--- src/rtl/shift_autorange.sv ---
// Saturating left shifter whose shift amount is chosen per window from
// overflow and headroom statistics, or taken from manual_shift.
module shift_autorange #(
  parameter int DATA_WIDTH = 16,
  parameter int SHIFT_MAX  = 7,
  parameter int SHIFT_INIT = 4,
  parameter int WIN_WIDTH  = 16
) (
  input  logic                                clk,
  input  logic                                rst_n,
  input  logic signed [DATA_WIDTH-1:0]        din,
  input  logic                                din_valid,
  input  logic                                auto_en,
  input  logic [$clog2(SHIFT_MAX+1)-1:0]      manual_shift,
  input  logic [WIN_WIDTH-1:0]                win_len,
  input  logic [WIN_WIDTH-1:0]                ovf_thresh,
  output logic signed [DATA_WIDTH-1:0]        dout,
  output logic                                dout_valid,
  output logic                                ovf,
  output logic [$clog2(SHIFT_MAX+1)-1:0]      shift_value,
  output logic                                update
);

  localparam int SW = $clog2(SHIFT_MAX+1);
  localparam logic [SW-1:0] SMAX  = SW'(SHIFT_MAX);
  localparam logic [SW-1:0] SINIT = SW'(SHIFT_INIT);
  localparam logic [SW-1:0] SONE  = SW'(1);
  localparam logic [WIN_WIDTH-1:0] WONE = WIN_WIDTH'(1);

  typedef enum logic [1:0] {IDLE, ACCUM, UPDATE} state_t;

  state_t state;
  logic [WIN_WIDTH-1:0] sample_cnt;
  logic [WIN_WIDTH-1:0] ovf_cnt;
  logic [WIN_WIDTH-1:0] hr_cnt;

  logic signed [DATA_WIDTH-1:0] sh;
  logic signed [DATA_WIDTH-1:0] sh1;
  logic signed [DATA_WIDTH-1:0] sat;
  logic [SW:0]                  s1;
  logic                         sat_hit;
  logic                         hr;
  logic [SW-1:0]                man_sh;
  logic [WIN_WIDTH-1:0]         win_eff;
  logic [WIN_WIDTH-1:0]         cnt_next;
  logic [WIN_WIDTH-1:0]         ovf_next;
  logic [WIN_WIDTH-1:0]         hr_next;

  // A shift is lossless iff shifting back restores the sample.
  always_comb begin
    sh       = din <<< shift_value;
    s1       = {1'b0, shift_value} + {{SW{1'b0}}, 1'b1};
    sh1      = din <<< s1;
    sat_hit  = (sh >>> shift_value) != din;
    hr       = (sh1 >>> s1) == din;
    sat      = din[DATA_WIDTH-1] ? {1'b1, {(DATA_WIDTH-1){1'b0}}}
                                 : {1'b0, {(DATA_WIDTH-1){1'b1}}};
    man_sh   = (manual_shift > SMAX) ? SMAX : manual_shift;
    win_eff  = (win_len == '0) ? WONE : win_len;
    cnt_next = (&sample_cnt) ? sample_cnt : sample_cnt + WONE;
    ovf_next = ovf_cnt;
    if (sat_hit && !(&ovf_cnt))
      ovf_next = ovf_cnt + WONE;
    hr_next  = hr_cnt;
    if (hr && !(&hr_cnt))
      hr_next = hr_cnt + WONE;
  end

  always_ff @(posedge clk or negedge rst_n) begin
    if (!rst_n) begin
      dout       <= '0;
      dout_valid <= 1'b0;
      ovf        <= 1'b0;
    end else begin
      dout_valid <= din_valid;
      if (din_valid) begin
        dout <= sat_hit ? sat : sh;
        ovf  <= sat_hit;
      end
    end
  end

  always_ff @(posedge clk or negedge rst_n) begin
    if (!rst_n) begin
      state       <= IDLE;
      shift_value <= SINIT;
      update      <= 1'b0;
      sample_cnt  <= '0;
      ovf_cnt     <= '0;
      hr_cnt      <= '0;
    end else begin
      update <= 1'b0;
      unique case (state)
        IDLE: begin
          shift_value <= man_sh;
          sample_cnt  <= '0;
          ovf_cnt     <= '0;
          hr_cnt      <= '0;
          if (auto_en)
            state <= ACCUM;
        end
        ACCUM: begin
          if (!auto_en) begin
            state       <= IDLE;
            shift_value <= man_sh;
            sample_cnt  <= '0;
            ovf_cnt     <= '0;
            hr_cnt      <= '0;
          end else if (din_valid) begin
            sample_cnt <= cnt_next;
            ovf_cnt    <= ovf_next;
            hr_cnt     <= hr_next;
            if (cnt_next >= win_eff) begin
              state  <= UPDATE;
              update <= 1'b1;
            end
          end
        end
        UPDATE: begin
          sample_cnt <= '0;
          ovf_cnt    <= '0;
          hr_cnt     <= '0;
          if (!auto_en) begin
            state       <= IDLE;
            shift_value <= man_sh;
          end else begin
            state <= ACCUM;
            if (ovf_cnt > ovf_thresh) begin
              if (shift_value != '0)
                shift_value <= shift_value - SONE;
            end else if (hr_cnt == win_eff) begin
              if (shift_value != SMAX)
                shift_value <= shift_value + SONE;
            end
          end
        end
        default: state <= IDLE;
      endcase
    end
  end

endmodule
--- config.mk ---
export PLATFORM = ihp-sg13g2
export DESIGN_NAME = shift_autorange
export DESIGN_NICKNAME = d
export VERILOG_FILES = /design/src/rtl/shift_autorange.sv
export SDC_FILE = /design/constraint.sdc
export NUM_CORES = 1
export LEC_CHECK = 0
export BUFFER_PORTS_ARGS = -buffer_cell sg13g2_buf_4
export CORE_ASPECT_RATIO = 1.2
export CORE_MARGIN = 20
export CORE_UTILIZATION = 47
export DETAILED_ROUTE_END_ITERATION = 6
export PLACE_DENSITY = 0.66
export SYNTH_ARGS = -nofsm -noshare
export SYNTH_HDL_FRONTEND = slang
export SYNTH_SLANG_ARGS = --single-unit
--- constraint.sdc ---
create_clock -name clk -period 3.9 [get_ports clk]
set_clock_uncertainty 0.2 [all_clocks]
set_input_delay 0.39 -clock clk [delete_from_list [all_inputs] [get_ports clk]]
set_output_delay 0.39 -clock clk [all_outputs]
set_load 0.05 [all_outputs]
Word level (Yosys, flattened, before mapping)
Cells that the tools add are included.
{"block": "totals", "reg_bits": 72, "input_bits": 55, "out_inout_bits": 22, "wordCells": 86}
{"block": "classes", "addsub": 6, "magnitude_cmp": 2, "eq_ne": 15, "shifts": 4, "mux": 32, "reduce_logical": 18}
{"operator": "2-to-1 mux 16 bit", "n": 12}
{"operator": "case mux 16 bit (2 select lines)", "n": 3}
{"operator": "adder 16 x 1 -> 16 bit (second input constant)", "n": 3}
{"operator": "AND reduction 16 bit", "n": 3}
{"operator": "== test 16 bit", "n": 2}
{"operator": "2-to-1 mux 3 bit", "n": 6}
{"operator": ">= comparator 16 bit", "n": 1}
{"operator": "greater-than comparator 16 bit", "n": 1}
{"operator": "zero test 16 bit", "n": 1}
{"operator": "inequality test 16 bit", "n": 1}
{"operator": "<<< shifter 16 x 3 -> 16 bit", "n": 1}
{"operator": "<<< shifter 16 x 4 -> 16 bit", "n": 1}
{"operator": ">>> shifter 16 x 3 -> 16 bit", "n": 1}
{"operator": ">>> shifter 16 x 4 -> 16 bit", "n": 1}
{"operator": "inequality test 3 bit (second input constant)", "n": 5}
{"operator": "inequality test 4 bit (second input constant)", "n": 3}
{"operator": "case mux 3 bit (3 select lines)", "n": 1}
{"operator": "AND reduction 3 bit", "n": 3}
{"operator": "2-to-1 mux 2 bit", "n": 4}
{"operator": "case mux 2 bit (3 select lines)", "n": 1}
{"operator": "nonzero test 3 bit", "n": 2}
{"operator": "2-to-1 mux 1 bit", "n": 5}
{"operator": "AND reduction 5 bit", "n": 1}
{"operator": "adder 3 x 1 -> 4 bit (second input constant)", "n": 1}
{"operator": "11 further kinds", "n": 14}

Depth between registers and ports, before layout
Gate-level depths: netlist (run 1).
{"block": "logic_depth", "word_depth": 9, "mapped_depth": 14}

Least setup slack after synthesis (run 1)
No wires, ideal clock.
{"block": "synth_timing", "kind": "register to register", "start": "reg shift_value[1]", "end": "reg hr_cnt[7]", "setup_ps": 119, "t_arrival_ps": 1889, "t_required_ps": 3581, "slack_ps": 1692, "stages_incl_launch_ff": 13, "path_buffers": 4, "synth_period_minus_slack_ps": 2208, "cell_sequence": "dfrbpq_1 > buf_16 > buf_4 > mux2_1 > mux4_1 > mux4_1 > nand3_1 > nand4_1 > a221oi_1 > buf_4 > buf_16 > o21ai_1 > a21o_1"}
{"block": "synth_via", "elab_chain_len": 7}
{"item": "start: declaration", "line": "20", "source": "output logic [$clog2(SHIFT_MAX+1)-1:0] shift_value,"}
{"item": "start signal: assignment", "line": "95", "source": "shift_value <= man_sh;"}
{"item": "start signal: assignment", "line": "105", "source": "shift_value <= man_sh;"}
{"item": "start signal: assignment", "line": "125", "source": "shift_value <= man_sh;"}
{"item": "adder 3 x 1 -> 4 bit (*)", "line": "52", "source": "s1 = {1'b0, shift_value} + {{SW{1'b0}}, 1'b1};"}
{"item": "<<< shifter 16 x 4 -> 16 bit", "line": "53", "source": "sh1 = din <<< s1;"}
{"item": ">>> shifter 16 x 4 -> 16 bit (*)", "line": "55", "source": "hr = (sh1 >>> s1) == din;"}
{"item": "== test 16 bit (*)", "line": "55"}
{"item": "logical AND 1 bit (*)", "line": "65", "source": "if (hr && !(&hr_cnt))"}
{"item": "inequality test 3 bit (no source line) (*)"}
{"item": "AND reduction 3 bit (no source line) (*)"}
{"item": "end signal: assignment", "line": "112", "source": "hr_cnt <= hr_next;"}
{"item": "end: declaration", "line": "35", "source": "logic [WIN_WIDTH-1:0] hr_cnt;"}
Mark *: on every way between the ends. The rest lies on a longest branch, timed or not.
A chain may end at the register's enable or synchronous reset.

Final worst setup path (run 1)
{"block": "layout_timing", "start": "reg shift_value[0]", "end": "reg hr_cnt[8]"}
The elaborated chain is that of the path after synthesis.

==> results of run 1 <==
[worst reg2reg max path, stage by stage (launching register included)]
cell and delay [ns]:
dfrbpq_1 0.23, buf_1 0.20, buf_1 0.21, buf_1 0.25, mux2_1 0.22, xor2_1 0.10, nand2_1 0.05, a21oi_1 0.09
nor4_2 0.15, nand4_1 0.15, a221oi_1 0.50, buf_1 0.29, o21ai_1 0.08, a21o_1 0.13
[logic make-up (layout without fill, tap and decap cells)]
kind of cell	count (synthesis)	count (layout)	synth area share (%)
flip-flops	72	72	29.0
AND/OR/NAND/NOR	379	379	29.5
AO/OA/AOI/OAI	215	215	18.1
buffers and inverters	161	232	11.6
XOR/XNOR	40	40	4.77
multiplexers	40	40	6.97
[layout by cell type (no fill, tap or decap), drive strengths merged]
cell type / n
buf: 164
o21ai: 96
dfrbpq: 72
inv: 68
nand2: 61
nor2: 58
a21oi: 51
nand2b: 41
xnor2: 37
mux2: 34
a21o: 33
nor3: 33
nand3: 32
and2: 31
nand4: 29
nor2b: 25
a221oi: 18
a22oi: 17
nor4: 15
or2: 14
and4: 12
nand3b: 10
and3: 7
or3: 7
mux4: 6
or4: 4
xor2: 3
[cells in the mapped netlist]
cell type and count:
dfrbpq_1 72, inv_1 60, nor2_1 58, or2_1 14, a21oi_1 51, buf_4 12
nor4_2 4, buf_1 53, nand2_2 2, a221oi_1 18, xor2_1 3, nor4_1 11
o21ai_1 96, nor3_2 8, nor3_1 25, or3_1 6, mux2_2 1, a21o_1 33
nand3_1 32, and3_1 7, mux2_1 33, and4_1 12, nand2b_1 41, nor2b_2 1
a22oi_1 17, and2_1 31, buf_2 25, nand3b_1 10, nand2_1 59, xnor2_1 37
buf_16 2, mux4_1 6, nor2b_1 24, nand4_1 29, or3_2 1, or4_1 4
buf_8 9
[area by class of cell]
type,count,area (um2)
fill,1462,11400
clock inverter,8,43.5
timing repair buffer,147,1620
multi-input combinational,674,7220
sequential,72,3530
inverter,60,327
clock buffer,17,749
[power by group through the flow]
stage	logic, mW	clock network (mW)	registers, mW
2_1_floorplan	0.325	0	1.12
3_3_place_gp	0.500	0	1.07
3_5_place_dp	0.500	0	1.07
4_1_cts	0.502	0.907	1.06
5_1_grt	0.544	0.941	1.06
6_report	0.503	0.894	1.06
[routing by layer]
layer,vias to the layer above,GRT usage [%],share of wire (%)
Metal1,3326,-,-
Metal2,2981,21.6,53
Metal3,150,13.2,43
Metal4,4,0,3.7
Metal5,-,0,0.078
[sequential cells by signal, indices dropped and copies added, names as in the netlist]
register,cells
dout,16
dout_valid,1
state,2
ovf,1
ovf_cnt,16
update,1
sample_cnt,16
hr_cnt,16
shift_value,3
[path summary, 6_finish.rpt]
check	endpoint	cells past startpoint	start
max in group asynchronous	dout[9]	4	rst_n
worst min-delay path	state[0]	3	auto_en
worst min register to register	dout[4]	2	dout[4]
worst max register to register	hr_cnt[8]	13	shift_value[0]
worst max-delay path	hr_cnt[8]	13	shift_value[0]
min in group asynchronous	ovf_cnt[11]	2	rst_n
[per-stage QoR]
stage	setup WS, ns	hold WS, ns
floorplan	1.69	0.0769
global placement	1.02	0.0834
detailed placement	0.961	0.0850
CTS	0.944	0.0703
global route	0.672	0.0868
finish	0.932	0.0923
==> summary.md, run 1 <==
| Metric | Value |
|---|---|
| Status | `finished, violations left` |
| Failing checks | `max-fanout violations` |
| # setup viols final | `0` |
| Register-to-register path setup slack | `approximately 0.93 ns` |
| Top cell type's share of synthesized area | `29.0%` |
| CTS root buf | `buf_8` |
| GRT overflow | `0` |
| N_taps | `0` |
| Synth unique cells | `37` |
| Antenna Diode Count | `0` |
| GR Util All Layers | `8.51%` |
| Internal Power | `1.88 mW` |
| Non-filler cells, final | `978` |
| Clk slew on worst S/H paths | `0.03 ns` |
| Crit-path max FO | `8` |
| # DRC | `0` |
| Leading area contributor after synthesis | `dfrbpq_1` |
| Area contributors post-synth | `dfrbpq_1 29%, o21ai_1 7.2%, mux2_1 4.9%, xnor2_1 4.4%, a21oi_1 3.8%` |
| Die Height | `216 um` |
| I/O Buffers | `between 70 and 80` |
| Starting Density | `48.8%` |
| Vias in the first global route | `between 6,000 and 7,000` |
| Die W | `187 um` |
| Fmax | `around 340 MHz` |
| Slowest-stage cell, CP | `a221oi_1` |
| CP required | `3.88 ns` |
| WL/cell | `~26 um` |
| Placed Cells incl. Taps | `953` |
| Register area share after synthesis | `between 20 and 30%` |
| Final HPWL DP | `20.2 mm` |
| CP most frequent cell | `buf_1` |
| Gpl congestion | `0.514` |
| CP arrival | `2.95 ns` |
| Final Cell Area | `0.0135 mm2` |
| Worst path cell trace | `buf_1, buf_1, buf_1, mux2_1, xor2_1, nand2_1, a21oi_1, nor4_2, nand4_1, a221oi_1, buf_1, o21ai_1, a21o_1` |
| CTS Hold Bufs | `0` |
| Global-route wire length before repair | `40.5 mm` |
| Largest net degree at the start of global routing | `17` |
| Clock period minus worst slack | `2.97 ns` |
| Total negative slack | `0 ns` |
| Clock Power Share | `36.4%` |
| Vias/cell | `6.61` |
| Placed cell area | `between 0.01 and 0.015 mm2` |
| Power share of the combinational group | `20.5%` |
| Startpoint types | `flip-flop` |
| Path category of the worst min-delay check | `in2reg` |
| DR WL Metal3 | `11.0 mm` |
| H-tree Lvls | `4` |
| Final Hold Vio Count | `0` |
| Synthesis-to-layout area growth | `10.9%` |
| Post-detailed-route count of antenna-violating nets | `0` |
| Cell count after synthesis | `907` |
| Initial detailed-routing violation count | `426` |
| Crit path kind | `reg2reg` |
| Leak | `between 700 and 800 nW` |
| Sw Ratio | `23.6%` |
| Clock Latency Late Sink | `approximately 0.30 ns` |
| TritonCTS clock tree | `done` |
| Relative slew slack | `between 70% and 80%` |
| Post-CTS sizing | `0` |
| Cell Area, Synth | `0.0122 mm2` |
| Mapped Avg Cell Area | `between 10 and 15 um2` |
| RSZ-0062 raised after global routing | `no` |
| P per Cell Area | `182 mW/mm2` |
| Period utilization | `between 70% and 80%` |
| Critical Path Max Stage Delay | `0.50 ns` |
| CTS Buffer Depth | `2` |
| Util after Layout | `a little over half` |
| CTS Sinks | `72` |
| Post-synth net total | `962` |
| Io pins | `77` |
| Initial antenna violation count | `0` |
| Routed wire length | `between 20 and 30 mm` |
| Total power | `2.46 mW` |
| Max-fanout violation count | `1` |
| Number of synthesis warnings | `1` |
| Die area | `between 0.04 and 0.05 mm2` |
| Post-CTS Setup Bufs | `0` |
| Nets@finish | `approximately 1,000` |
| FP Rows | `45` |
| Switching pwr | `579 uW` |
| #FFs+latches synth | `72` |
| Fraction of layout cells with a size suffix above 1 | `about 11%` |
| Worst-Margin Slew | `0.541 ns` |
| Setup crit end kind | `flip-flop` |
| Core area | `0.0249 mm2` |
| Crit-path leading delay family | `buffers and inverters` |
| Max VDD drop | `~0.0075 V` |
| Metal4 WL | `944 um` |
| Worst Path Buf+Inv | `4` |
| Slew Viols, Final | `0` |
| Detailed Routing Iterations Pass 1 | `5` |
| Seq pwr share | `43.1%` |
| WL Metal2 | `around 14 mm` |
| Vias | `6,461` |
| Max-capacitance violation count | `0` |
| Cts bufs inserted | `17` |
No activity file was read; power rests on OpenSTA's default activity.
==> run 2, diff against run 1 <==
==> constraint.sdc (replaced) <==
create_clock -name clk -period 3 [get_ports clk]
set_clock_uncertainty 0.2 [all_clocks]
set_input_delay 0.3 -clock clk [delete_from_list [all_inputs] [get_ports clk]]
set_output_delay 0.3 -clock clk [all_outputs]
set_load 0.05 [all_outputs]
==> summary.md, run 2 (synthesized netlist as in run 1, its figures left out) <==
| Metric | Value |
|---|---|
| Io pins | `77 (unchanged)` |
| Die W | `187 um (unchanged)` |
| GRT overflow | `0 (unchanged)` |
| Startpoint types | `flip-flop` |
| Fraction of layout cells with a size suffix above 1 | `11.5% (+0.24 points)` |
| Vias | `6,403 (-0.90%)` |
| Setup crit end kind | `flip-flop` |
| Path category of the worst min-delay check | `in2async` |
| TritonCTS clock tree | `done` |
| Detailed Routing Iterations Pass 1 | `4 (-1)` |
| Max VDD drop | `0.00640 V (-15%)` |
| CP arrival | `2.55 ns (-0.40 ns)` |
| Initial antenna violation count | `0 (unchanged)` |
| Worst-Margin Slew | `0.505 ns (-0.0358 ns)` |
| Total negative slack | `0 ns (unchanged)` |
| # fillers | `1,490 (+1.9%)` |
| Dpl ws | `0.492 ns (-0.468 ns)` |
| Leading cell type in the layout, fill and taps excluded | `o21ai_1` |
| Crit-path max FO | `8 (unchanged)` |
| Metal4 WL | `1.02 mm (+8.2%)` |
| I/O Buffers | `76 (unchanged)` |
| CTS Sinks | `72 (unchanged)` |
| Vias in the first global route | `6,491 (+2.3%)` |
| Relative slew slack | `79.9% (+1.4 points)` |
| P per Cell Area | `235 mW/mm2 (+29%)` |
| N_taps | `0 (unchanged)` |
| Max-capacitance violation count | `0 (unchanged)` |
| Hold Worst Slack | `0.0316 ns (-0.0607 ns)` |
| Vias/cell | `6.51 (-1.5%)` |
| Die area | `0.0404 mm2 (unchanged)` |
| Clock period minus worst slack | `2.57 ns (-0.402 ns)` |
| GR Util All Layers | `8.67% (+0.15 points)` |
| Die Height | `216 um (unchanged)` |
| Clock Latency Late Sink | `0.30 ns (about the same)` |
| Starting Density | `48.8% (unchanged)` |
| RSZ-0062 raised after global routing | `no` |
| Crit path kind | `reg2reg` |
| WL/cell | `25.9 um (-0.75%)` |
| Leak | `773 nW (-1.3%)` |
| Initial detailed-routing violation count | `423 (-0.70%)` |
| Cts bufs inserted | `17 (unchanged)` |
| Max-fanout violation count | `1 (unchanged)` |
| WL Metal2 | `13.7 mm (+1.0%)` |
| Placed cell area | `0.0127 mm2 (+0.33%)` |
| Final Cell Area | `0.0135 mm2 (+0.43%)` |
| Period utilization | `85.5% (+9.4 points)` |
| # setup viols final | `0 (unchanged)` |
| # DRC | `0 (unchanged)` |
| Status | `finished, violations left` |
| Final Hold Vio Count | `0 (unchanged)` |
| Gpl congestion | `0.515 (+0.31%)` |
| Slew Viols, Final | `0 (unchanged)` |
| H-tree Lvls | `4 (unchanged)` |
| Routed wire length | `25.5 mm (-0.14%)` |
| Largest net degree at the start of global routing | `17 (unchanged)` |
| FP Rows | `45 (unchanged)` |
| Nets@finish | `1,033 (+0.58%)` |
| Final HPWL DP | `20.6 mm (+1.7%)` |
| Core area | `0.0249 mm2 (unchanged)` |
| Final setup margin | `0.434 ns (-0.498 ns)` |
| CP required | `2.98 ns (-0.90 ns)` |
| Post-detailed-route count of antenna-violating nets | `0 (unchanged)` |
| CTS Buffer Depth | `2 (unchanged)` |
| DR WL Metal3 | `10.8 mm (-2.3%)` |
| Clk slew on worst S/H paths | `0.03 ns (about the same)` |
| Fmax | `390 MHz (+16%)` |
| Synthesis-to-layout area growth | `11.4%` |
| Antenna Diode Count | `0 (unchanged)` |
| CTS root buf | `buf_8` |
| Most frequent cells in the layout | `96 x o21ai_1, 76 x buf_4, 73 x buf_1` |
| Failing checks | `max-fanout violations` |
| Global-route wire length before repair | `41.0 mm (+1.3%)` |
## run 2: worst max-delay path, cell delays in order (launching register included)
cell,delay [ns]
dfrbpq_1,0.27
buf_1,0.20
buf_1,0.21
buf_1,0.17
and2_1,0.15
nand3_1,0.13
a21oi_1,0.11
o21ai_1,0.08
o21ai_1,0.06
or2_1,0.12
nand4_1,0.29
buf_1,0.23
nor2b_1,0.10
mux2_1,0.11
## run 2: through the flow
stage	utilization (%)	total power, mW	instances
6_report	54.4	3.18	984
5_1_grt	54.4	3.31	984
4_1_cts	54.4	3.20	984
3_5_place_dp	51.1	2.04	958
3_3_place_gp	51.1	2.04	958
2_1_floorplan	-	1.88	907
## run 2: final cells by class
| cell class | count | area, um2 | area share [%] |
|---|---|---|---|
| Multi-Input combinational cell | 674 | 7220 | 53.3 |
| Sequential cell | 72 | 3530 | 26.0 |
| Timing Repair Buffer | 153 | 1680 | 12.4 |
| Clock buffer | 17 | 749 | 5.53 |
| Inverter | 60 | 327 | 2.41 |
| Clock inverter | 8 | 43.5 | 0.322 |
## run 2: timing repair
action,4_1_cts,5_1_grt
hold buffers,1,0
setup buffers,0,0
gates resized for setup,0,0
endpoints found under the hold margin,1,0
## run 2: power by group
part           total, mW  switching (mW)  internal (mW)
Clock               1.14           0.337          0.805
Sequential          1.38          0.0230           1.35
Combinational      0.656           0.372          0.284
Total               3.18           0.732           2.44
## run 2: layer usage
layer   vias up  part of all wire, %  global-route usage, %
Metal1     3348                    -                      -
Metal3      153                   42                   13.5
Metal2     2900                   54                   21.9
Metal5        -                0.071                      0
Metal4        2                  4.0                      0
## run 2: final timing paths
path	startpoint	end	slack, ns	cells after the start
worst max-delay path	shift_value[1]	hr_cnt[11]	0.43	13
worst min-delay path	rst_n	hr_cnt[14]	0.03	1
worst max register to register	shift_value[1]	hr_cnt[11]	0.43	13
worst min register to register	dout[7]	dout[7]	0.09	2
max in group asynchronous	rst_n	dout[9]	2.08	3
min in group clk	manual_shift[0]	shift_value[0]	0.04	3
